==> config.mk <==
export PLATFORM = asap7
export DESIGN_NAME = dpram_fifo_ctrl_flat
export DESIGN_NICKNAME = d
export VERILOG_FILES = /design/src/rtl/dpram_fifo_ctrl_if.sv /design/src/rtl/dpram_fifo_ctrl.sv /design/src/flat_wrapper.sv
export SDC_FILE = /design/constraint.sdc
export NUM_CORES = 1
export LEC_CHECK = 0
export BUFFER_PORTS_ARGS = -buffer_cell BUFx2_ASAP7_75t_R
export CELL_PAD_IN_SITES_DETAIL_PLACEMENT = 1
export CELL_PAD_IN_SITES_GLOBAL_PLACEMENT = 1
export CORE_MARGIN = 1
export CORE_UTILIZATION = 42
export CORNER = WC
export DETAILED_ROUTE_END_ITERATION = 7
export MAX_ROUTING_LAYER = M5
export PLACE_DENSITY_LB_ADDON = 0.1
export SYNTH_ARGS = -nofsm -noshare
export SYNTH_HDL_FRONTEND = slang
export SYNTH_SLANG_ARGS = --single-unit
==> constraint.sdc <==
# times in ps, capacitances in fF
create_clock -name clk -period 715 [get_ports clk]
set_input_delay 0 -clock clk [delete_from_list [all_inputs] [get_ports clk]]
set_output_delay 0 -clock clk [all_outputs]
set_load 2 [all_outputs]
==> src/rtl/dpram_fifo_ctrl_if.sv <==
// Producer/consumer stream bundle for dpram_fifo_ctrl.
// Handshake: a word moves on a rising edge where valid and ready are both high.
// valid may not wait for ready, and data holds steady while valid waits.
interface dpram_fifo_ctrl_if #(
    parameter int DW = 8
);
    logic          wr_valid;
    logic [DW-1:0] wr_data;
    logic          wr_ready;
    logic          rd_valid;
    logic [DW-1:0] rd_data;
    logic          rd_ready;

    modport master (
        output wr_valid, wr_data, rd_ready,
        input  wr_ready, rd_valid, rd_data
    );

    modport slave (
        input  wr_valid, wr_data, rd_ready,
        output wr_ready, rd_valid, rd_data
    );
endinterface

==> src/rtl/dpram_fifo_ctrl.sv <==
// First-word-fall-through FIFO controller wrapped around an external dual-port RAM.
// Port A takes stream writes; port B prefetches into a 2-entry in-order skid buffer.
module dpram_fifo_ctrl #(
    parameter int AW    = 8,
    parameter int DW    = 8,
    parameter int DEPTH = 256
) (
    input  logic          clk,
    input  logic          reset,
    dpram_fifo_ctrl_if.slave s_if,
    output logic [AW:0]   ram_level,
    output logic          write_enable_A,
    output logic [AW-1:0] address_A,
    output logic [DW-1:0] data_in_A,
    output logic          write_enable_B,
    output logic [AW-1:0] address_B,
    output logic [DW-1:0] data_in_B,
    input  logic [DW-1:0] data_out_B
);
    localparam logic [AW:0] FULL_LVL = (AW+1)'(DEPTH);

    logic [AW-1:0] wr_ptr_q, wr_ptr_d;
    logic [AW-1:0] rd_ptr_q, rd_ptr_d;
    logic [AW:0]   ram_level_q, ram_level_d;
    logic          pending_q, pending_d;
    logic [1:0]    skid_cnt_q, skid_cnt_d;
    logic [DW-1:0] skid_q [2];
    logic [DW-1:0] skid_d [2];

    logic          wr_ready_w;
    logic          wr_fire;
    logic          pop;
    logic          issue;
    logic [2:0]    occ;
    logic [1:0]    cnt;

    always_comb begin
        wr_ready_w  = (ram_level_q != FULL_LVL);
        wr_fire     = s_if.wr_valid & wr_ready_w;
        pop         = (skid_cnt_q != 2'd0) & s_if.rd_ready;
        // Words already held or in flight after this edge's pop must leave room.
        occ         = {1'b0, skid_cnt_q} + {2'b00, pending_q} - {2'b00, pop};
        issue       = (ram_level_q != '0) && (occ < 3'd2);

        wr_ptr_d    = wr_fire ? wr_ptr_q + 1'b1 : wr_ptr_q;
        rd_ptr_d    = issue ? rd_ptr_q + 1'b1 : rd_ptr_q;
        pending_d   = issue;
        ram_level_d = ram_level_q + (AW+1)'(wr_fire) - (AW+1)'(issue);

        skid_d[0]   = skid_q[0];
        skid_d[1]   = skid_q[1];
        cnt         = skid_cnt_q;
        if (pop) begin
            skid_d[0] = skid_q[1];
            cnt       = cnt - 2'd1;
        end
        // Capture lands at the tail, which is below 2 whenever a read was pending.
        if (pending_q) begin
            skid_d[cnt[0]] = data_out_B;
            cnt            = cnt + 2'd1;
        end
        skid_cnt_d  = cnt;
    end

    always_ff @(posedge clk) begin
        if (!reset) begin
            wr_ptr_q    <= '0;
            rd_ptr_q    <= '0;
            ram_level_q <= '0;
            pending_q   <= 1'b0;
            skid_cnt_q  <= 2'd0;
            skid_q[0]   <= '0;
            skid_q[1]   <= '0;
        end else begin
            wr_ptr_q    <= wr_ptr_d;
            rd_ptr_q    <= rd_ptr_d;
            ram_level_q <= ram_level_d;
            pending_q   <= pending_d;
            skid_cnt_q  <= skid_cnt_d;
            skid_q[0]   <= skid_d[0];
            skid_q[1]   <= skid_d[1];
        end
    end

    assign s_if.wr_ready = wr_ready_w;
    assign s_if.rd_valid = (skid_cnt_q != 2'd0);
    assign s_if.rd_data  = skid_q[0];
    assign ram_level     = ram_level_q;
    assign write_enable_A = wr_fire;
    assign address_A     = wr_ptr_q;
    assign data_in_A     = s_if.wr_data;
    assign write_enable_B = 1'b0;
    assign address_B     = rd_ptr_q;
    assign data_in_B     = '0;
endmodule

==> src/flat_wrapper.sv <==
// flat-port wrapper written by rule: the top's interface ports become plain ports
module dpram_fifo_ctrl_flat 
#(
    parameter int AW    = 8,
    parameter int DW    = 8,
    parameter int DEPTH = 256
)
  (clk, reset, ram_level, write_enable_A, address_A, data_in_A, write_enable_B, address_B, data_in_B, data_out_B, s_if_wr_valid, s_if_wr_data, s_if_rd_ready, s_if_wr_ready, s_if_rd_valid, s_if_rd_data);
  dpram_fifo_ctrl_if #(.DW(DW)) s_if_i ();
  input  logic clk;
  input  logic reset;
  output logic [AW:0] ram_level;
  output logic write_enable_A;
  output logic [AW-1:0] address_A;
  output logic [DW-1:0] data_in_A;
  output logic write_enable_B;
  output logic [AW-1:0] address_B;
  output logic [DW-1:0] data_in_B;
  input  logic [DW-1:0] data_out_B;
  input wire logic [$bits(s_if_i.wr_valid)-1:0] s_if_wr_valid;
  input wire logic [$bits(s_if_i.wr_data)-1:0] s_if_wr_data;
  input wire logic [$bits(s_if_i.rd_ready)-1:0] s_if_rd_ready;
  output wire logic [$bits(s_if_i.wr_ready)-1:0] s_if_wr_ready;
  output wire logic [$bits(s_if_i.rd_valid)-1:0] s_if_rd_valid;
  output wire logic [$bits(s_if_i.rd_data)-1:0] s_if_rd_data;
  assign s_if_i.wr_valid = s_if_wr_valid;
  assign s_if_i.wr_data = s_if_wr_data;
  assign s_if_i.rd_ready = s_if_rd_ready;
  assign s_if_wr_ready = s_if_i.wr_ready;
  assign s_if_rd_valid = s_if_i.rd_valid;
  assign s_if_rd_data = s_if_i.rd_data;
  dpram_fifo_ctrl #(.AW(AW), .DW(DW), .DEPTH(DEPTH)) u_core (.clk(clk), .reset(reset), .s_if(s_if_i), .ram_level(ram_level), .write_enable_A(write_enable_A), .address_A(address_A), .data_in_A(data_in_A), .write_enable_B(write_enable_B), .address_B(address_B), .data_in_B(data_in_B), .data_out_B(data_out_B));
endmodule
==> asap7_excerpts/config.mk <==
# Excerpt of asap7/config.mk
# A value set with ?= is a default, which the design's own settings replace.
export DONT_USE_CELLS          = *x1p*_ASAP7* *xp*_ASAP7*
export DONT_USE_CELLS          += SDF* ICG*
export IO_PLACER_H             ?= M4
export IO_PLACER_V             ?= M5
export PLACE_DENSITY ?= 0.60
export MIN_ROUTING_LAYER       ?= M2
export MIN_CLK_ROUTING_LAYER   ?= M4
export MAX_ROUTING_LAYER       ?= M7
==> asap7_excerpts/tech.lef <==
# Excerpt of asap7/lef/asap7_tech_1x_201209.lef
LAYER M1
  TYPE ROUTING ;
  DIRECTION VERTICAL ;
  PITCH 0.036 ;
  WIDTH 0.018 ;
END M1
LAYER M2
  TYPE ROUTING ;
  DIRECTION HORIZONTAL ;
  WIDTH 0.018 ;
  PITCH 0.045 0.036 ;
END M2
LAYER M3
  TYPE ROUTING ;
  DIRECTION VERTICAL ;
  PITCH 0.036 ;
  WIDTH 0.018 ;
END M3
LAYER M4
  TYPE ROUTING ;
  DIRECTION HORIZONTAL ;
  PITCH 0.048 ;
  WIDTH 0.024 ;
END M4
LAYER M5
  TYPE ROUTING ;
  DIRECTION VERTICAL ;
  PITCH 0.048 ;
  WIDTH 0.024 ;
END M5
LAYER M6
  TYPE ROUTING ;
  DIRECTION HORIZONTAL ;
  PITCH 0.064 ;
  WIDTH 0.032 ;
END M6
LAYER M7
  TYPE ROUTING ;
  DIRECTION VERTICAL ;
  PITCH 0.064 ;
  WIDTH 0.032 ;
  TYPE ROUTING ;
  DIRECTION VERTICAL ;
END M7
# Excerpt of asap7/lef/asap7sc7p5t_28_R_1x_220121a.lef
SITE asap7sc7p5t
  CLASS CORE ;
  SIZE 0.054 BY 0.270 ;
END asap7sc7p5t
==> asap7_excerpts/setRC.tcl <==
# Excerpt of asap7/setRC.tcl
# kohm/um and fF/um, for estimates until the routed wires are extracted.
set_layer_rc -layer M2 -resistance 4.62311E-02 -capacitance 1.84542E-01
set_layer_rc -layer M3 -resistance 3.63251E-02 -capacitance 1.53955E-01
set_layer_rc -layer M4 -resistance 2.03083E-02 -capacitance 1.89434E-01
set_layer_rc -layer M5 -resistance 1.93005E-02 -capacitance 1.71593E-01
set_layer_rc -layer M6 -resistance 1.18619E-02 -capacitance 1.76146E-01
set_layer_rc -layer M7 -resistance 1.25311E-02 -capacitance 1.47030E-01
set_wire_rc -signal -resistance 3.23151E-02 -capacitance 1.73323E-01
set_wire_rc -clock -resistance 5.13971E-02 -capacitance 1.44549E-01
==> asap7_excerpts/cells.lib <==
/* An excerpt, not the whole library; the values are those that the flow read. It holds, for a
   selection of cell families, the type with the most instances after synthesis of the first run. It
   also covers part of the worst setup path after layout of the first run. Delay tables are given
   for some arcs of that path, cut to the rows and columns near its slews and loads. Where several
   tables fit an arc's edges, the slowest sets its delay; tables that set no delay on this path are
   left out. Further tables are examples, with their first few index points only. All files have the
   units and conditions of the first. Everything else is left out. */
/* asap7/lib/NLDM/asap7sc7p5t_INVBUF_RVT_SS_nldm_220122.lib.gz */
library (asap7sc7p5t_INVBUF_RVT_SS_nldm_211120) {
  delay_model : table_lookup;
  capacitive_load_unit (1,ff);
  leakage_power_unit : "1pW";
  time_unit : "1ps";
  voltage_unit : "1V";
  nom_temperature : 100;
  nom_voltage : 0.63;
  operating_conditions (PVT_0P63V_100C) {
    process : 1;
    temperature : 100;
    voltage : 0.63;
  }
  power_lut_template (power_template_7x7_x1) {
    variable_1 : input_transition_time;
    variable_2 : total_output_net_capacitance;
  }
  cell (BUFx2_ASAP7_75t_R) {
    area : 0.0729;
    leakage_power () {
      value : 1885.9;
    }
    pin (Y) {
      direction : output;
      function : "A";
      max_capacitance : 92.16;
      internal_power () {
        related_pin : "A";
        rise_power (power_template_7x7_x1) {
          index_1 ("5, 10, 20");
          index_2 ("1.44, 2.88, 5.76");
          values ( \
            "0.136934, 0.143171, 0.148052", \
            "0.135041, 0.141069, 0.146002", \
            "0.130876, 0.135984, 0.141192" \
          );
        }
      }
    }
    pin (A) {
      direction : input;
      capacitance : 0.5065;
    }
  }
  cell (INVx1_ASAP7_75t_R) {
    area : 0.04374;
    leakage_power () {
      value : 707.158;
    }
    pin (Y) {
      direction : output;
      function : "!A";
      max_capacitance : 46.08;
    }
    pin (A) {
      direction : input;
      capacitance : 0.578766;
    }
  }
}
/* asap7/lib/NLDM/asap7sc7p5t_OA_RVT_SS_nldm_211120.lib.gz */
library (asap7sc7p5t_OA_RVT_SS_nldm_211120) {
  lu_table_template (delay_template_7x7_x1) {
    variable_1 : input_net_transition;
    variable_2 : total_output_net_capacitance;
  }
  cell (OA22x2_ASAP7_75t_R) {
    area : 0.1458;
    pin (Y) {
      direction : output;
      function : "(A1 * B1) + (A1 * B2) + (A2 * B1) + (A2 * B2)";
      max_capacitance : 92.16;
      timing () {
        related_pin : "A1";
        timing_sense : positive_unate;
        timing_type : combinational;
        when : "(!A2 * B1 * !B2)";
        cell_fall (delay_template_7x7_x1) {
          index_1 ("40, 80");
          index_2 ("1.44, 2.88");
          values ( \
            "46.2175, 51.7874", \
            "54.1342, 59.9154" \
          );
        }
      }
    }
    pin (A1) {
      direction : input;
      capacitance : 0.505509;
    }
    pin (A2) {
      direction : input;
      capacitance : 0.543659;
    }
    pin (B1) {
      direction : input;
      capacitance : 0.46075;
    }
    pin (B2) {
      direction : input;
      capacitance : 0.51334;
    }
  }
}
/* asap7/lib/NLDM/asap7sc7p5t_SEQ_RVT_SS_nldm_220123.lib */
library (asap7sc7p5t_SEQ_RVT_SS_nldm_220123) {
  lu_table_template (delay_template_7x7) {
    variable_1 : input_net_transition;
    variable_2 : total_output_net_capacitance;
  }
  power_lut_template (passive_power_template_7x1) {
    variable_1 : input_transition_time;
  }
  cell (DFFHQNx1_ASAP7_75t_R) {
    area : 0.2916;
    leakage_power () {
      value : 3148.24;
    }
    pin (QN) {
      direction : output;
      function : "IQN";
      max_capacitance : 46.08;
      timing () {
        related_pin : "CLK";
        timing_sense : non_unate;
        timing_type : rising_edge;
        cell_rise (delay_template_7x7) {
          index_1 ("20, 40, 80");
          index_2 ("2.88, 5.76");
          values ( \
            "94.5251, 115.641", \
            "101.323, 122.435", \
            "111.686, 132.8" \
          );
        }
      }
    }
    pin (CLK) {
      direction : input;
      capacitance : 0.446638;
      internal_power () {
        when : "(!D * !QN)";
        fall_power (passive_power_template_7x1) {
          index_1 ("5, 10, 20");
          values ( \
            "0.451302, 0.449199, 0.445102" \
          );
        }
      }
    }
    pin (D) {
      direction : input;
      capacitance : 0.524726;
    }
    ff (IQN,IQNN) {
      clocked_on : "CLK";
      next_state : "!D";
    }
  }
}
/* asap7/lib/NLDM/asap7sc7p5t_SIMPLE_RVT_SS_nldm_211120.lib.gz */
library (asap7sc7p5t_SIMPLE_RVT_SS_nldm_211120) {
  lu_table_template (delay_template_7x7_x1) {
    variable_1 : input_net_transition;
    variable_2 : total_output_net_capacitance;
  }
  cell (AND3x1_ASAP7_75t_R) {
    area : 0.08748;
    pin (Y) {
      direction : output;
      function : "(A * B * C)";
      max_capacitance : 46.08;
      timing () {
        related_pin : "C";
        timing_sense : positive_unate;
        timing_type : combinational;
        cell_rise (delay_template_7x7_x1) {
          index_1 ("20, 40");
          index_2 ("0.72, 1.44");
          values ( \
            "37.4584, 43.3285", \
            "41.2338, 47.1267" \
          );
        }
      }
    }
    pin (A) {
      direction : input;
      capacitance : 0.548668;
    }
    pin (B) {
      direction : input;
      capacitance : 0.511133;
    }
    pin (C) {
      direction : input;
      capacitance : 0.510343;
    }
  }
  cell (OR5x1_ASAP7_75t_R) {
    area : 0.11664;
    pin (Y) {
      direction : output;
      function : "(A) + (B) + (C) + (D) + (E)";
      max_capacitance : 46.08;
      timing () {
        related_pin : "E";
        timing_sense : positive_unate;
        timing_type : combinational;
        cell_fall (delay_template_7x7_x1) {
          index_1 ("20, 40");
          index_2 ("1.44, 2.88, 5.76");
          values ( \
            "80.7947, 91.9709, 110.042", \
            "83.8743, 95.0801, 113.129" \
          );
        }
      }
    }
    pin (A) {
      direction : input;
      capacitance : 0.483058;
    }
    pin (B) {
      direction : input;
      capacitance : 0.434739;
    }
    pin (C) {
      direction : input;
      capacitance : 0.433194;
    }
    pin (D) {
      direction : input;
      capacitance : 0.434474;
    }
    pin (E) {
      direction : input;
      capacitance : 0.47167;
    }
  }
  cell (XNOR2x1_ASAP7_75t_R) {
    area : 0.17496;
    pin (Y) {
      direction : output;
      function : "(A * B) + (!A * !B)";
      max_capacitance : 46.08;
      timing () {
        related_pin : "B";
        timing_sense : negative_unate;
        timing_type : combinational;
        when : "!A";
        cell_rise (delay_template_7x7_x1) {
          index_1 ("5, 10, 20, 40");
          index_2 ("0.72, 1.44");
          values ( \
            "14.7388, 19.4558", \
            "16.0648, 20.7886", \
            "18.6137, 23.3377", \
            "22.6811, 28.1263" \
          );
        }
      }
    }
    pin (A) {
      direction : input;
      capacitance : 1.3931;
    }
    pin (B) {
      direction : input;
      capacitance : 1.40192;
    }
  }
}
Cells and area after synthesis of the first run, for the excerpt's cell types --
Cells by type:
- DFFHQNx1 | number 44, area 12.830 um2
- BUFx2 | number 41, area 2.989 um2
- INVx1 | number 38, area 1.662 um2
- AND3x1 | number 15, area 1.312 um2
- OR5x1 | number 6, area 0.700 um2
- XNOR2x1 | number 2, area 0.350 um2
- OA22x2 | number 1, area 0.146 um2
- types not in the excerpt (29) | number 159, area 17.365 um2
- all cells | number 306, area 37.354 um2

Slew, load and delay along the final worst setup path of the first run --
Loads are pin plus wire capacitance. Wire resistance can move a delay away from a plain table lookup.
Start of the path: path kind reg-to-reg, clock arrival at the launching flip-flop 82.4 ps
Arc by arc:
- DFFHQNx1 | timing arc CLK to QN, edges rise to rise, wire delay to the input 0.0 ps, input slew 63.6 ps, fanout 5, load capacitance 4.05 fF, arc delay 115.7 ps
- AND4x2 | timing arc D to Y, edges rise to rise, wire delay to the input 0.7 ps, input slew 76.8 ps, fanout 5, load capacitance 5.02 fF, arc delay 80.4 ps
- AND3x2 | timing arc C to Y, edges rise to rise, wire delay to the input 0.4 ps, input slew 53.4 ps, fanout 5, load capacitance 3.27 fF, arc delay 58.8 ps
- OR3x1 | timing arc C to Y, edges rise to rise, wire delay to the input 0.5 ps, input slew 36.6 ps, fanout 3, load capacitance 2.21 fF, arc delay 40.9 ps
- AND3x1 | timing arc C to Y, edges rise to rise, wire delay to the input 0.1 ps, input slew 38.1 ps, fanout 1, load capacitance 1.43 fF, arc delay 46.6 ps
- FAx1 | timing arc CI to CON, edges rise to fall, wire delay to the input 0.1 ps, input slew 30.1 ps, fanout 4, load capacitance 3.06 fF, arc delay 49.1 ps
- OR2x2 | timing arc B to Y, edges fall to fall, wire delay to the input 0.2 ps, input slew 78.9 ps, fanout 2, load capacitance 1.60 fF, arc delay 55.2 ps
- OR5x1 | timing arc E to Y, edges fall to fall, wire delay to the input 0.1 ps, input slew 20.3 ps, fanout 3, load capacitance 2.22 fF, arc delay 86.8 ps
- OA22x2 | timing arc A1 to Y, edges fall to fall, wire delay to the input 0.1 ps, input slew 43.2 ps, fanout 1, load capacitance 1.49 fF, arc delay 47.0 ps
- XNOR2x1 | timing arc B to Y, edges fall to rise, wire delay to the input 0.1 ps, input slew 19.0 ps, fanout 1, load capacitance 0.60 fF, arc delay 17.6 ps
- AND2x2 | timing arc B to Y, edges rise to rise, wire delay to the input 0.0 ps, input slew 32.7 ps, fanout 1, load capacitance 0.56 fF, arc delay 33.4 ps
End of the path: arrival 716.4 ps, required time 777.0 ps, setup slack 60.6 ps

==> impl_results.html, run 1 <==
<table>
<tr><th>Metric</th><th>Value</th></tr>
<tr><th colspan="2">Status</th></tr>
<tr><td>Result of the run</td><td>complete, no violations</td></tr>
<tr><th colspan="2">CTS</th></tr>
<tr><td>CTS tree</td><td>built</td></tr>
<tr><td>Setup repair bufs after CTS</td><td>0</td></tr>
<tr><td>Clock net sink count</td><td>44</td></tr>
<tr><td>Clock slew at reported path FFs</td><td>about 64 ps</td></tr>
<tr><td>Clock Latency Late Sink</td><td>85 ps</td></tr>
<tr><td>Number of gates resized after cts</td><td>0</td></tr>
<tr><td>CTS Root Buffer Type</td><td>BUFx2_ASAP7_75t_R</td></tr>
<tr><td>Clock tree buffer depth</td><td>2</td></tr>
<tr><td>H-tree depth reported by CTS</td><td>2</td></tr>
<tr><td>Total CTS buffers</td><td>5</td></tr>
<tr><th colspan="2">Route</th></tr>
<tr><td>Via density</td><td>about 6.3</td></tr>
<tr><td>Routed wire length per instance</td><td>about 1.7 µm</td></tr>
<tr><td>DR DRC count</td><td>0</td></tr>
<tr><td>Residual antenna-violating net count after detailed routing</td><td>0</td></tr>
<tr><td>Length of the first detailed-routing pass in iterations</td><td>4</td></tr>
<tr><td>Number of design-rule violations left by the first detailed-router iteration</td><td>between 50 and 60</td></tr>
<tr><td>Via count of the routed design</td><td>approximately 2600</td></tr>
<tr><td>Wirelength, routed</td><td>about 730 µm</td></tr>
<tr><th colspan="2">Placed design</th></tr>
<tr><td>Detailed placer's ending HPWL</td><td>between 500 and 600 µm</td></tr>
<tr><td># port buffers</td><td>between 40 and 50</td></tr>
<tr><td>Pre-CTS setup slack</td><td>roughly 74 ps</td></tr>
<tr><td>Weighted congestion reported at the end of routability-driven placement</td><td>roughly 0.54</td></tr>
<tr><th colspan="2">STA</th></tr>
<tr><td>Part of the cycle the worst path needs</td><td>around nine tenths</td></tr>
<tr><td>Worst setup skew after layout</td><td>9.10 ps</td></tr>
<tr><td>Unrepaired setup endpoints after global routing</td><td>no</td></tr>
<tr><td>Worst relative slew slack</td><td>31.1%</td></tr>
<tr><td>Setup TNS</td><td>0 ps</td></tr>
<tr><td>Crit path time final</td><td>654 ps</td></tr>
<tr><td>Slack of the critical path</td><td>approximately 61 ps</td></tr>
<tr><td>Final Hold Vio Count</td><td>0</td></tr>
<tr><td>Setup Viol. Count Final</td><td>0</td></tr>
<tr><td>Achievable clock frequency</td><td>about 1.5 GHz</td></tr>
<tr><td>Transition time at the pin with the least slew margin</td><td>220 ps</td></tr>
<tr><td>Max Transition Viols Final</td><td>0</td></tr>
<tr><th colspan="2">Worst setup path</th></tr>
<tr><td>Worst EP required</td><td>around 780 ps</td></tr>
<tr><td>Classification of the worst setup path</td><td>register to register</td></tr>
<tr><td>Reg-to-reg critical path endpoint</td><td>u_core.ram_level[8]$_SDFF_PN0_</td></tr>
<tr><td>Crit. Startpoint</td><td>u_core.ram_level[7]$_SDFF_PN0_</td></tr>
<tr><td>Largest fanout of any net on the critical path</td><td>5</td></tr>
<tr><td>Worst setup slack for register-to-register paths</td><td>~61 ps</td></tr>
<tr><td>CP arrival</td><td>about 720 ps</td></tr>
<tr><td>FF-to-FF Start</td><td>u_core.ram_level[7]$_SDFF_PN0_</td></tr>
<tr><td>CP endpoint</td><td>u_core.ram_level[8]$_SDFF_PN0_</td></tr>
<tr><td>Worst setup EP type</td><td>register</td></tr>
<tr><td>Sort of element at the start of the critical path</td><td>register</td></tr>
<tr><td>Logic depth of the worst register-to-register path</td><td>10</td></tr>
<tr><th colspan="2">Worst hold path</th></tr>
<tr><td>Worst hold path type</td><td>input port to primary output</td></tr>
<tr><th colspan="2">Pwr</th></tr>
<tr><td>Leakage power summed over all cells</td><td>slightly above 500 nW</td></tr>
<tr><td>Sequential cell fraction of total power</td><td>33.6%</td></tr>
<tr><td>Maximum resistive drop on vdd</td><td>roughly 1.4 mV</td></tr>
<tr><td>Power density normalized to cell area</td><td>6380 mW/mm²</td></tr>
<tr><td>Share of total power consumed by net switching</td><td>just under 40%</td></tr>
<tr><td>Internal power consumption</td><td>about 170 µW</td></tr>
<tr><td>Combinational group share of total power</td><td>55.8%</td></tr>
<tr><td>Clock power share</td><td>10.6%</td></tr>
<tr><td>Net switching component of the power</td><td>roughly 100 µW</td></tr>
<tr><th colspan="2">Global route</th></tr>
<tr><td>Total global-route track usage</td><td>between 8 and 9%</td></tr>
<tr><td>Overflow left after global routing</td><td>0</td></tr>
<tr><td>Largest net degree at the start of global routing</td><td>39</td></tr>
<tr><td>Via count of the first global-routing pass</td><td>2681</td></tr>
<tr><td>First-pass GRT wire length</td><td>approximately 1.2 mm</td></tr>
<tr><th colspan="2">Floorplanning</th></tr>
<tr><td>Placement Rows</td><td>34</td></tr>
<tr><td>Die W</td><td>11.4 µm</td></tr>
<tr><td>Placeable core region</td><td>about 86 µm²</td></tr>
<tr><td>I/O pin total</td><td>73</td></tr>
<tr><td>Initial cell density of the core</td><td>between 40% and 50%</td></tr>
<tr><td>Die outline area</td><td>between 100 and 150 µm²</td></tr>
<tr><td>Die Y-Extent</td><td>between 10 and 15 µm</td></tr>
<tr><th colspan="2">Synth</th></tr>
<tr><td>Yosys reg bits</td><td>44</td></tr>
<tr><td>Number of different library cells in the post-synthesis netlist</td><td>36</td></tr>
<tr><td>Synthesized netlist cell count</td><td>306</td></tr>
<tr><td>Largest cells by area after synthesis</td><td>DFFHQNx1_ASAP7_75t_R 34%, BUFx2_ASAP7_75t_R 8.0%, AND2x2_ASAP7_75t_R 6.3%, NAND2x1_ASAP7_75t_R 4.9%, OA21x2_ASAP7_75t_R 4.6%</td></tr>
<tr><td>Sequential fraction of the synthesis area</td><td>roughly a third</td></tr>
<tr><td>Avg Synthesized Cell Area</td><td>roughly 0.12 µm²</td></tr>
<tr><td>Area share of the leading cell type in the synthesized netlist</td><td>approximately a third</td></tr>
<tr><td>Summed instance area of the synthesized netlist</td><td>37.4 µm²</td></tr>
<tr><td>Leading area contributor after synthesis</td><td>DFFHQNx1_ASAP7_75t_R</td></tr>
<tr><td>Synth warnings</td><td>1</td></tr>
<tr><th colspan="2">Finish</th></tr>
<tr><td>Layout overhead on the synthesized area</td><td>13.2%</td></tr>
<tr><td>ANT cells</td><td>0</td></tr>
<tr><td>Number of nets at the end of the flow</td><td>about 370</td></tr>
<tr><td>Fraction of final layout cells with drive strength greater than 1</td><td>a little under half</td></tr>
<tr><th colspan="2">Run</th></tr>
<tr><td>Reported max-cap violation count</td><td>0</td></tr>
</table>
## sequential cells by signal (all words and copies together), names as in the netlist
| signal | count |
|---|---|
| u_core.address_B | 8 |
| u_core.address_A | 8 |
| u_core.ram_level | 9 |
| u_core.skid_q | 16 |
| u_core.pending_q | 1 |
| u_core.skid_cnt_q | 2 |
## power groups by stage
stage	logic [mW]	clock network [mW]	registers (mW)
after floorplan	0.133	0	0.0937
after global placement	0.149	0	0.0930
after detailed placement	0.149	0	0.0933
after CTS	0.151	0.0293	0.0907
after global routing	0.159	0.0313	0.0919
final	0.151	0.0285	0.0907
## area by class of cell
type,instances,area (µm²)
Multi-Input combinational cell,177,19.2
Inverter,38,1.66
Tie cell,9,0.394
Tap cell,68,1.98
Clock buffer,6,0.481
Fill cell,624,44.0
Timing Repair Buffer,76,5.54
Sequential cell,44,12.8
Clock inverter,2,0.175
## cell usage after synthesis, drive strengths merged
cell / n
AND2: 27
NOR2: 3
OA22: 1
OR4: 7
AOI22: 1
AND5: 3
AO21: 7
OA211: 13
TIELO: 1
AOI21: 4
AOI211: 9
NAND2: 22
OA21: 17
AND3: 16
FA: 1
BUF: 46
OR5: 7
OR3: 8
DFFHQN: 44
XNOR2: 10
AO31: 1
INV: 38
NAND3: 2
AND4: 4
NOR3: 2
OR2: 6
OAI21: 6
## metal layers
metal / vias up / global-route usage (%) / routed length, µm
M6: 0 / - / 0
M5: 0 / 2.08 / 27
M3: 120 / 13.1 / 334
M2: 1405 / 16.2 / 314
M1: 1072 / - / -
M7: - / - / 0
M4: 49 / 2.19 / 49
## worst max-delay path, cell delays in order, from the launching register on
cell                  delay, ps
DFFHQNx1_ASAP7_75t_R        116
AND4x2_ASAP7_75t_R           80
AND3x2_ASAP7_75t_R           59
OR3x1_ASAP7_75t_R            41
AND3x1_ASAP7_75t_R           47
FAx1_ASAP7_75t_R             49
OR2x2_ASAP7_75t_R            55
OR5x1_ASAP7_75t_R            87
OA22x2_ASAP7_75t_R           47
XNOR2x1_ASAP7_75t_R          18
AND2x2_ASAP7_75t_R           33
## worst min-delay path by stage
stage                         start  cells past startpoint           end
finish              s_if_wr_data[0]                      0  data_in_A[0]
global route        s_if_wr_data[5]                      0  data_in_A[5]
CTS                 s_if_wr_data[0]                      0  data_in_A[0]
detailed placement  s_if_wr_data[0]                      0  data_in_A[0]
global placement    s_if_wr_data[0]                      0  data_in_A[0]
floorplan           s_if_wr_data[0]                      1  data_in_A[0]
## timing repair
item,4_1_cts,5_1_grt
hold buffers,20,4
endpoints found under the setup margin,0,0
endpoints found under the hold margin,22,4
## cell usage in the layout, fill, tap and decap left out, drive strengths merged, types with 2 or more instances in the layout
master   n
OAI21    6
OR3      8
AND2    27
TIELO    9
AND4     4
OA21    17
AND3    16
AOI21    4
BUF     82
INV     40
AND5     3
XNOR2   10
OA211   13
NOR3     2
AO21     7
NOR2     3
AOI211   9
OR5      7
NAND2   22
DFFHQN  44
NAND3    2
OR2      6
OR4      7
## logic make-up after synthesis
kind of cell               share of synthesized area, %
and+or+nand+nor                                    27.4
buffers and inverters                              14.1
AOI/OAI and AO/OA                                  19.1
DFF                                                34.3
xor gates and xnor gates                           4.37
adders and majority gates                         0.546
other                                             0.117
## per-stage QoR
stage,std cells,hold slack (ps),power [mW],area [µm²],util (%)
floorplan,314,24.6,0.226,37.7,-
global placement,388,0.0472,0.242,39.9,46.2
detailed placement,388,0.0472,0.242,39.9,46.2
CTS,416,0.0472,0.271,42.0,48.7
global route,420,0.0183,0.282,42.3,49.0
finish,420,0.0403,0.270,42.3,49.0
Power figures use the tool's default switching activity.
==> run 2, diff against run 1 <==
--- a/config.mk
+++ b/config.mk
@@ -9,7 +9,7 @@
 export CELL_PAD_IN_SITES_DETAIL_PLACEMENT = 1
 export CELL_PAD_IN_SITES_GLOBAL_PLACEMENT = 1
 export CORE_MARGIN = 1
-export CORE_UTILIZATION = 42
+export CORE_UTILIZATION = 35
 export CORNER = WC
 export DETAILED_ROUTE_END_ITERATION = 7
 export MAX_ROUTING_LAYER = M5
==> run 2 against run 1 <==
Via count decreased by 4.1%. Clock-buffer cell count up 1. Routed wire length down 1.4%. Critical path depth rose by 1. Sequential share of layout area increased by 0.20 points. Clock power increased by 7%. Highest routed layer unchanged. Cell count shrank 0.24%. Critical endpoint unchanged. Non-clock buffer count decreased by 7. Sequential power barely moved. Register-to-register slack better by 21 ps.
==> impl_results.html, run 2 (same netlist as run 1, synthesis figures left out) <==
<table>
<tr><th>Metric</th><th>Value</th></tr>
<tr><th colspan="2">STA</th></tr>
<tr><td>Crit path time final</td><td>633 ps (was 654 ps)</td></tr>
<tr><td>Transition time at the pin with the least slew margin</td><td>247 ps (was 220 ps)</td></tr>
<tr><td>Setup Viol. Count Final</td><td>0 (unchanged)</td></tr>
<tr><td>Max Transition Viols Final</td><td>0 (unchanged)</td></tr>
<tr><td>Final Hold Vio Count</td><td>0 (unchanged)</td></tr>
<tr><td>Setup TNS</td><td>0 ps (unchanged)</td></tr>
<tr><td>Worst relative slew slack</td><td>22.9% (was 31.1%)</td></tr>
<tr><td>Achievable clock frequency</td><td>1.58 GHz (was 1.53 GHz)</td></tr>
<tr><td>Worst hold margin</td><td>0.0411 ps (was 0.0403 ps)</td></tr>
<tr><td>Worst setup skew after layout</td><td>9.14 ps (was 9.10 ps)</td></tr>
<tr><td>Unrepaired setup endpoints after global routing</td><td>no (unchanged)</td></tr>
<tr><td>Part of the cycle the worst path needs</td><td>88.6% (was 91.5%)</td></tr>
<tr><th colspan="2">Floorplanning</th></tr>
<tr><td>Placeable core region</td><td>102 µm² (was 86.3 µm²)</td></tr>
<tr><td>Placement Rows</td><td>37 (was 34)</td></tr>
<tr><td>Die outline area</td><td>152 µm² (was 131 µm²)</td></tr>
<tr><td>I/O pin total</td><td>73 (unchanged)</td></tr>
<tr><td>Die Y-Extent</td><td>12.3 µm (was 11.4 µm)</td></tr>
<tr><td>Initial cell density of the core</td><td>36.4% (was 43.3%)</td></tr>
<tr><td>Die W</td><td>12.3 µm (was 11.4 µm)</td></tr>
<tr><th colspan="2">Finish</th></tr>
<tr><td>Fill count</td><td>692 (was 624)</td></tr>
<tr><td>Fraction of final layout cells with drive strength greater than 1</td><td>45.5% (was 46.6%)</td></tr>
<tr><td>Highest-count cells in the layout ignoring fill and taps</td><td>75 x BUFx2_ASAP7_75t_R, 44 x DFFHQNx1_ASAP7_75t_R, 38 x INVx1_ASAP7_75t_R (was 81 x BUFx2_ASAP7_75t_R, 44 x DFFHQNx1_ASAP7_75t_R, 38 x INVx1_ASAP7_75t_R)</td></tr>
<tr><td>Number of nets at the end of the flow</td><td>365 (was 372)</td></tr>
<tr><td>Largest register by flop count</td><td>u_core.skid_q (unchanged)</td></tr>
<tr><td>Layout overhead on the synthesized area</td><td>12.5% (was 13.2%)</td></tr>
<tr><td>ANT cells</td><td>0 (unchanged)</td></tr>
<tr><td>Flip-flop count of the largest register after layout</td><td>16 (unchanged)</td></tr>
<tr><td>Most common cell after layout, fill and taps aside</td><td>BUFx2_ASAP7_75t_R (unchanged)</td></tr>
<tr><th colspan="2">Route</th></tr>
<tr><td>Number of design-rule violations left by the first detailed-router iteration</td><td>51 (was 55)</td></tr>
<tr><td>Wirelength, routed</td><td>716 µm (was 726 µm)</td></tr>
<tr><td>Length of the first detailed-routing pass in iterations</td><td>3 (was 4)</td></tr>
<tr><td>DR DRC count</td><td>0 (unchanged)</td></tr>
<tr><td>Sum of M3 wire segment lengths after detailed routing</td><td>316 µm (was 334 µm)</td></tr>
<tr><td>M4 routed wirelength</td><td>54 µm (was 49 µm)</td></tr>
<tr><td>Residual antenna-violating net count after detailed routing</td><td>0 (unchanged)</td></tr>
<tr><td>Via count of the routed design</td><td>2537 (was 2646)</td></tr>
<tr><td>Routed wire length per instance</td><td>1.71 µm (was 1.73 µm)</td></tr>
<tr><td>Via density</td><td>6.05 (was 6.30)</td></tr>
<tr><td>Length of routed wiring on M2</td><td>313 µm (was 314 µm)</td></tr>
<tr><th colspan="2">Global route</th></tr>
<tr><td>Largest net degree at the start of global routing</td><td>46 (was 39)</td></tr>
<tr><td>Via count of the first global-routing pass</td><td>2536 (was 2681)</td></tr>
<tr><td>Overflow left after global routing</td><td>0 (unchanged)</td></tr>
<tr><td>Total global-route track usage</td><td>7.61% (was 8.94%)</td></tr>
<tr><td>First-pass GRT wire length</td><td>1.15 mm (was 1.22 mm)</td></tr>
<tr><th colspan="2">Pwr</th></tr>
<tr><td>Power density normalized to cell area</td><td>6460 mW/mm² (was 6380 mW/mm²)</td></tr>
<tr><td>Leakage power summed over all cells</td><td>513 nW (was 518 nW)</td></tr>
<tr><td>Maximum resistive drop on vdd</td><td>1.64 mV (was 1.37 mV)</td></tr>
<tr><th colspan="2">Placed design</th></tr>
<tr><td># port buffers</td><td>47 (unchanged)</td></tr>
<tr><td>Weighted congestion reported at the end of routability-driven placement</td><td>0.531 (was 0.542)</td></tr>
<tr><td>Detailed placer's ending HPWL</td><td>511 µm (was 525 µm)</td></tr>
<tr><th colspan="2">CTS</th></tr>
<tr><td>H-tree depth reported by CTS</td><td>2 (unchanged)</td></tr>
<tr><td>Clock Latency Late Sink</td><td>84 ps (was 85 ps)</td></tr>
<tr><td>Clock slew at reported path FFs</td><td>60 ps (was 64 ps)</td></tr>
<tr><td>Clock net sink count</td><td>44 (unchanged)</td></tr>
<tr><td>Total CTS buffers</td><td>5 (unchanged)</td></tr>
<tr><td>Number of gates resized after cts</td><td>0 (unchanged)</td></tr>
<tr><td>Setup repair bufs after CTS</td><td>0 (unchanged)</td></tr>
<tr><td>CTS Root Buffer Type</td><td>BUFx2_ASAP7_75t_R (unchanged)</td></tr>
<tr><td>CTS tree</td><td>built (unchanged)</td></tr>
<tr><td>Clock tree buffer depth</td><td>2 (unchanged)</td></tr>
<tr><th colspan="2">Worst setup path</th></tr>
<tr><td>Sort of element at the start of the critical path</td><td>register (unchanged)</td></tr>
<tr><td>Logic depth of the worst register-to-register path</td><td>11 (was 10)</td></tr>
<tr><td>Worst setup EP type</td><td>register (unchanged)</td></tr>
<tr><td>Classification of the worst setup path</td><td>register to register (unchanged)</td></tr>
<tr><td>Worst EP required</td><td>777 ps (about the same)</td></tr>
<tr><td>Largest fanout of any net on the critical path</td><td>10 (was 5)</td></tr>
<tr><td>CP arrival</td><td>695 ps (was 716 ps)</td></tr>
<tr><th colspan="2">Worst hold path</th></tr>
<tr><td>Worst hold path type</td><td>input port to primary output (unchanged)</td></tr>
<tr><td>Min-Delay Path Depth</td><td>0 (unchanged)</td></tr>
<tr><th colspan="2">Status</th></tr>
<tr><td>Result of the run</td><td>complete, no violations (unchanged)</td></tr>
<tr><th colspan="2">Run</th></tr>
<tr><td>Reported max-cap violation count</td><td>0 (unchanged)</td></tr>
</table>
## run 2: changes by cell type in the layout (fill, tap and decap cells not counted), sizes merged
cell  before  now
INV       40   39
BUF       82   76
## run 2: final timing paths
| kind | from | to | slack, ps |
|---|---|---|---|
| setup / recovery | u_core.ram_level[7]$_SDFF_PN0_ | u_core.ram_level[8]$_SDFF_PN0_ | 82 |
| setup reg to reg | u_core.ram_level[7]$_SDFF_PN0_ | u_core.ram_level[8]$_SDFF_PN0_ | 82 |
| hold / removal | s_if_wr_data[1] | data_in_A[1] | 0.04 |
| hold reg to reg | u_core.address_B[7]$_SDFFE_PN0P_ | u_core.address_B[7]$_SDFFE_PN0P_ | 102 |
## run 2: what timing repair did
action                                  4_1_cts  5_1_grt
endpoints found under the setup margin        0        0
hold endpoints to repair                     17        0
hold buffers                                 17        0
## run 2: area by class of cell
class | instances | area (µm²) | area share [%]
well taps | 74 | 2.16 | 5.14
repair buffers | 69 | 5.03 | 12.0
tie cells | 9 | 0.394 | 0.937
inverters | 38 | 1.66 | 3.96
clock inverters | 1 | 0.0729 | 0.174
multi-input cells | 177 | 19.2 | 45.7
flip-flops and latches | 44 | 12.8 | 30.5
clock buffers | 7 | 0.642 | 1.53
## run 2: layer usage
metal | GRT usage [%] | share of wire, % | vias up
M6 | - | 0 | 0
M1 | - | - | 1057
M7 | - | 0 | -
M4 | 2.30 | 7.5 | 45
M3 | 10.8 | 44 | 96
M2 | 13.5 | 44 | 1339
M5 | 2.16 | 4.5 | 0
## run 2: worst max-delay path, cell delays in order (launching register included)
cell and delay, ps:
DFFHQNx1_ASAP7_75t_R 116, AND4x2_ASAP7_75t_R 79, AO31x2_ASAP7_75t_R 59, INVx1_ASAP7_75t_R 32
AND3x1_ASAP7_75t_R 34, FAx1_ASAP7_75t_R 43, BUFx2_ASAP7_75t_R 50, NAND2x1_ASAP7_75t_R 14
OR5x1_ASAP7_75t_R 85, OA22x2_ASAP7_75t_R 49, XNOR2x1_ASAP7_75t_R 17, AND2x2_ASAP7_75t_R 33
## run 2: stage by stage
step	setup WS, ps	power [mW]	area, µm²	std cells	utilization [%]
floorplan	72.6	0.226	37.7	314	-
global placement	96.9	0.244	40.1	394	39.1
detailed placement	90.4	0.244	40.1	394	39.1
CTS	78.3	0.275	42.0	419	41.0
global route	54.7	0.284	42.0	419	41.0
finish	81.9	0.271	42.0	419	41.0
## run 2: power breakdown
part | internal, mW | total, mW | switching [mW]
clock network | 0.0118 | 0.0305 | 0.0188
registers | 0.0800 | 0.0905 | 0.0104
logic | 0.0770 | 0.150 | 0.0729
total | 0.169 | 0.271 | 0.102
==> run 3, diff against run 2 <==
--- a/config.mk
+++ b/config.mk
@@ -8,12 +8,14 @@
 export BUFFER_PORTS_ARGS = -buffer_cell BUFx2_ASAP7_75t_R
 export CELL_PAD_IN_SITES_DETAIL_PLACEMENT = 1
 export CELL_PAD_IN_SITES_GLOBAL_PLACEMENT = 1
+export CORE_ASPECT_RATIO = 2
 export CORE_MARGIN = 1
 export CORE_UTILIZATION = 35
 export CORNER = WC
 export DETAILED_ROUTE_END_ITERATION = 7
 export MAX_ROUTING_LAYER = M5
 export PLACE_DENSITY_LB_ADDON = 0.1
+export SLEW_MARGIN = 15
 export SYNTH_ARGS = -nofsm -noshare
 export SYNTH_HDL_FRONTEND = slang
 export SYNTH_SLANG_ARGS = --single-unit
==> run 3 against run 2 <==
Sequential power hardly changed. Design area up 2.6%. Routed wire length rose by 9.8%. Power grew 1.7%. Clock-buffer cell count did not move. Largest power group unchanged. Critical path type unchanged. Non-clock buffer count did not move. Clock skew decreased by 3.4 ps. Maximum frequency shrank 2.2%. Combinational power hardly changed. Sequential share of layout area decreased by 0.76 points.
==> impl_results.html, run 3 (same netlist as run 1, synthesis figures left out) <==
<table>
<tr><th>Metric</th><th>Value</th></tr>
<tr><th colspan="2">Status</th></tr>
<tr><td>Result of the run</td><td>complete, no violations (unchanged)</td></tr>
<tr><th colspan="2">Placed design</th></tr>
<tr><td>Weighted congestion reported at the end of routability-driven placement</td><td>0.555 (was 0.531)</td></tr>
<tr><td># port buffers</td><td>47 (unchanged)</td></tr>
<tr><td>Pre-CTS setup slack</td><td>68.0 ps (was 90.4 ps)</td></tr>
<tr><td>Detailed placer's ending HPWL</td><td>606 µm (was 511 µm)</td></tr>
<tr><td>Instance area after placement</td><td>41.0 µm² (was 40.1 µm²)</td></tr>
<tr><td>Count of placed standard cells including taps</td><td>426 (was 394)</td></tr>
<tr><th colspan="2">Finish</th></tr>
<tr><td>Layout overhead on the synthesized area</td><td>15.3% (was 12.5%)</td></tr>
<tr><td>Cell Count, Final, Fillers Out</td><td>451 (was 419)</td></tr>
<tr><td>ANT cells</td><td>0 (unchanged)</td></tr>
<tr><td>Fraction of final layout cells with drive strength greater than 1</td><td>45.5% (unchanged)</td></tr>
<tr><td>Fill count</td><td>688 (was 692)</td></tr>
<tr><td>Flip-flop count of the largest register after layout</td><td>16 (unchanged)</td></tr>
<tr><td>Highest-count cells in the layout ignoring fill and taps</td><td>70 x BUFx2_ASAP7_75t_R, 44 x DFFHQNx1_ASAP7_75t_R, 38 x INVx1_ASAP7_75t_R (was 75 x BUFx2_ASAP7_75t_R, 44 x DFFHQNx1_ASAP7_75t_R, 38 x INVx1_ASAP7_75t_R)</td></tr>
<tr><td>Most common cell after layout, fill and taps aside</td><td>BUFx2_ASAP7_75t_R (unchanged)</td></tr>
<tr><td>Layout Utilization</td><td>41.6% (was 41.0%)</td></tr>
<tr><td>Largest register by flop count</td><td>u_core.skid_q (unchanged)</td></tr>
<tr><td>Number of nets at the end of the flow</td><td>365 (unchanged)</td></tr>
<tr><td>Non-Filler Cell Area, Final</td><td>43.1 µm² (was 42.0 µm²)</td></tr>
<tr><th colspan="2">Floorplanning</th></tr>
<tr><td>Placement Rows</td><td>53 (was 37)</td></tr>
<tr><td>Placeable core region</td><td>104 µm² (was 102 µm²)</td></tr>
<tr><td>I/O pin total</td><td>73 (unchanged)</td></tr>
<tr><td>Die W</td><td>9.30 µm (was 12.3 µm)</td></tr>
<tr><td>Initial cell density of the core</td><td>36.1% (was 36.4%)</td></tr>
<tr><td>Die Y-Extent</td><td>16.6 µm (was 12.3 µm)</td></tr>
<tr><td>Die outline area</td><td>155 µm² (was 152 µm²)</td></tr>
<tr><th colspan="2">STA</th></tr>
<tr><td>Max Transition Viols Final</td><td>0 (unchanged)</td></tr>
<tr><td>Worst hold margin</td><td>0.0414 ps (was 0.0411 ps)</td></tr>
<tr><td>Unrepaired setup endpoints after global routing</td><td>no (unchanged)</td></tr>
<tr><td>Achievable clock frequency</td><td>1.55 GHz (was 1.58 GHz)</td></tr>
<tr><td>Worst relative slew slack</td><td>30.7% (was 22.9%)</td></tr>
<tr><td>Part of the cycle the worst path needs</td><td>90.5% (was 88.6%)</td></tr>
<tr><td>Slack of the critical path</td><td>67.9 ps (was 81.9 ps)</td></tr>
<tr><td>Worst setup skew after layout</td><td>5.75 ps (was 9.14 ps)</td></tr>
<tr><td>Setup Viol. Count Final</td><td>0 (unchanged)</td></tr>
<tr><td>Transition time at the pin with the least slew margin</td><td>222 ps (was 247 ps)</td></tr>
<tr><td>Setup TNS</td><td>0 ps (unchanged)</td></tr>
<tr><td>Final Hold Vio Count</td><td>0 (unchanged)</td></tr>
<tr><td>Crit path time final</td><td>647 ps (was 633 ps)</td></tr>
<tr><th colspan="2">Route</th></tr>
<tr><td>DR DRC count</td><td>0 (unchanged)</td></tr>
<tr><td>Number of design-rule violations left by the first detailed-router iteration</td><td>85 (was 51)</td></tr>
<tr><td>Wirelength, routed</td><td>786 µm (was 716 µm)</td></tr>
<tr><td>Residual antenna-violating net count after detailed routing</td><td>0 (unchanged)</td></tr>
<tr><td>Via density</td><td>5.63 (was 6.05)</td></tr>
<tr><td>Routed wire length per instance</td><td>1.74 µm (was 1.71 µm)</td></tr>
<tr><td>Via count of the routed design</td><td>2538 (was 2537)</td></tr>
<tr><td>Length of the first detailed-routing pass in iterations</td><td>2 (was 3)</td></tr>
<tr><th colspan="2">Worst setup path</th></tr>
<tr><td>Slowest stage delay, CP</td><td>102 ps (was 116 ps)</td></tr>
<tr><td>Classification of the worst setup path</td><td>register to register (unchanged)</td></tr>
<tr><td>Worst setup slack for register-to-register paths</td><td>68 ps (was 82 ps)</td></tr>
<tr><td>Worst setup EP type</td><td>register (unchanged)</td></tr>
<tr><td>Sort of element at the start of the critical path</td><td>register (unchanged)</td></tr>
<tr><td>FF-to-FF Start</td><td>u_core.ram_level[5]$_SDFF_PN0_ (was u_core.ram_level[7]$_SDFF_PN0_)</td></tr>
<tr><td>Reg-to-reg critical path endpoint</td><td>u_core.ram_level[8]$_SDFF_PN0_ (unchanged)</td></tr>
<tr><td>Worst EP required</td><td>780 ps (was 777 ps)</td></tr>
<tr><td>Slowest library cell on the worst path</td><td>DFFHQNx1_ASAP7_75t_R (unchanged)</td></tr>
<tr><td>CP arrival</td><td>712 ps (was 695 ps)</td></tr>
<tr><td>Logic depth of the worst register-to-register path</td><td>10 (was 11)</td></tr>
<tr><td>Ordered cell list for the critical path</td><td>AND4x2 -&gt; AND3x2 -&gt; OR3x1 -&gt; AND3x1 -&gt; FAx1 -&gt; OR2x2 -&gt; OR5x1 -&gt; OA22x2 -&gt; XNOR2x1 -&gt; AND2x2 (was AND4x2 -&gt; AO31x2 -&gt; INVx1 -&gt; AND3x1 -&gt; FAx1 -&gt; BUFx2 -&gt; NAND2x1 -&gt; OR5x1 -&gt; OA22x2 -&gt; XNOR2x1 -&gt; AND2x2)</td></tr>
<tr><td>Largest fanout of any net on the critical path</td><td>6 (was 10)</td></tr>
<tr><th colspan="2">Global route</th></tr>
<tr><td>Via count of the first global-routing pass</td><td>2753 (was 2536)</td></tr>
<tr><td>Largest net degree at the start of global routing</td><td>27 (was 46)</td></tr>
<tr><td>First-pass GRT wire length</td><td>1.30 mm (was 1.15 mm)</td></tr>
<tr><td>Overflow left after global routing</td><td>0 (unchanged)</td></tr>
<tr><td>Total global-route track usage</td><td>8.52% (was 7.61%)</td></tr>
<tr><th colspan="2">Worst hold path</th></tr>
<tr><td>Min-Delay Path Depth</td><td>0 (unchanged)</td></tr>
<tr><td>Endpoint, Worst Hold</td><td>data_in_A[3] (was data_in_A[1])</td></tr>
<tr><td>Source of the worst hold timing path</td><td>s_if_wr_data[3] (was s_if_wr_data[1])</td></tr>
<tr><td>Worst hold path type</td><td>input port to primary output (unchanged)</td></tr>
<tr><th colspan="2">CTS</th></tr>
<tr><td>Clock tree buffer depth</td><td>2 (unchanged)</td></tr>
<tr><td>Clock net sink count</td><td>44 (unchanged)</td></tr>
<tr><td>Clock slew at reported path FFs</td><td>38 ps (was 60 ps)</td></tr>
<tr><td>Setup repair bufs after CTS</td><td>0 (unchanged)</td></tr>
<tr><td>CTS Root Buffer Type</td><td>BUFx4_ASAP7_75t_R (was BUFx2_ASAP7_75t_R)</td></tr>
<tr><td>Clock Latency Late Sink</td><td>83 ps (was 84 ps)</td></tr>
<tr><td>CTS tree</td><td>built (unchanged)</td></tr>
<tr><td>Total CTS buffers</td><td>5 (unchanged)</td></tr>
<tr><td>H-tree depth reported by CTS</td><td>2 (unchanged)</td></tr>
<tr><th colspan="2">Pwr</th></tr>
<tr><td>Power density normalized to cell area</td><td>6410 mW/mm² (was 6460 mW/mm²)</td></tr>
<tr><td>Total Power Consumption</td><td>276 µW (was 271 µW)</td></tr>
<tr><td>Leakage power summed over all cells</td><td>516 nW (was 513 nW)</td></tr>
<tr><td>Maximum resistive drop on vdd</td><td>1.30 mV (was 1.64 mV)</td></tr>
<tr><th colspan="2">Run</th></tr>
<tr><td>Reported max-cap violation count</td><td>0 (unchanged)</td></tr>
</table>
==> run 3: worst max path at each step <==
stage                                   startpoint                             end  slack [ps]  depth (start not counted)
global placement    u_core.ram_level[5]$_SDFF_PN0_  u_core.ram_level[8]$_SDFF_PN0_          77                         10
global route        u_core.ram_level[5]$_SDFF_PN0_  u_core.ram_level[8]$_SDFF_PN0_          44                         10
CTS                 u_core.ram_level[5]$_SDFF_PN0_  u_core.ram_level[8]$_SDFF_PN0_          68                         10
finish              u_core.ram_level[5]$_SDFF_PN0_  u_core.ram_level[8]$_SDFF_PN0_          68                         10
detailed placement  u_core.ram_level[6]$_SDFF_PN0_  u_core.ram_level[8]$_SDFF_PN0_          68                         10
floorplan           u_core.ram_level[1]$_SDFF_PN0_  u_core.ram_level[8]$_SDFF_PN0_          73                         10
==> run 3: what timing repair did <==
| action | CTS | global route |
|---|---|---|
| hold endpoints to repair | 30 | 0 |
| gates resized for setup | 0 | 0 |
| hold buffers | 17 | 0 |
==> run 3: per-layer routing <==
layer	up-vias	wire length (µm)	global-route usage, %	share of wire, %
M4	50	31	1.90	3.9
M1	1057	-	-	-
M6	0	0	-	0
M5	0	37	2.73	4.7
M7	-	0	-	0
M3	85	444	15.3	56
M2	1346	272	11.5	35
==> run 3: area by class of cell <==
cell class / count / area [µm²] / share of cell area [%]
Tie cell: 9 / 0.394 / 0.914
Multi-Input combinational cell: 177 / 19.2 / 44.6
Clock buffer: 7 / 0.787 / 1.83
Sequential cell: 44 / 12.8 / 29.8
Timing Repair Buffer: 69 / 5.03 / 11.7
Clock inverter: 1 / 0.0729 / 0.169
Tap cell: 106 / 3.09 / 7.17
Inverter: 38 / 1.66 / 3.86
==> run 3: report_power, final <==
part | switching (mW) | total (mW) | internal (mW) | leakage, nW
registers | 0.0104 | 0.0906 | 0.0801 | 117
logic | 0.0742 | 0.151 | 0.0759 | 385
clock network | 0.0190 | 0.0350 | 0.0160 | 14.5
total | 0.104 | 0.276 | 0.172 | 516
==> run 3: worst max-delay path: cells and delay by family, from the launching register on <==
kind,cells,cell delay [ps]
AO/OA/AOI/OAI,1,47
XOR/XNOR,1,18
AND/OR/NAND/NOR,7,409
adder cells (fa/ha/maj),1,52
flip-flops,1,102
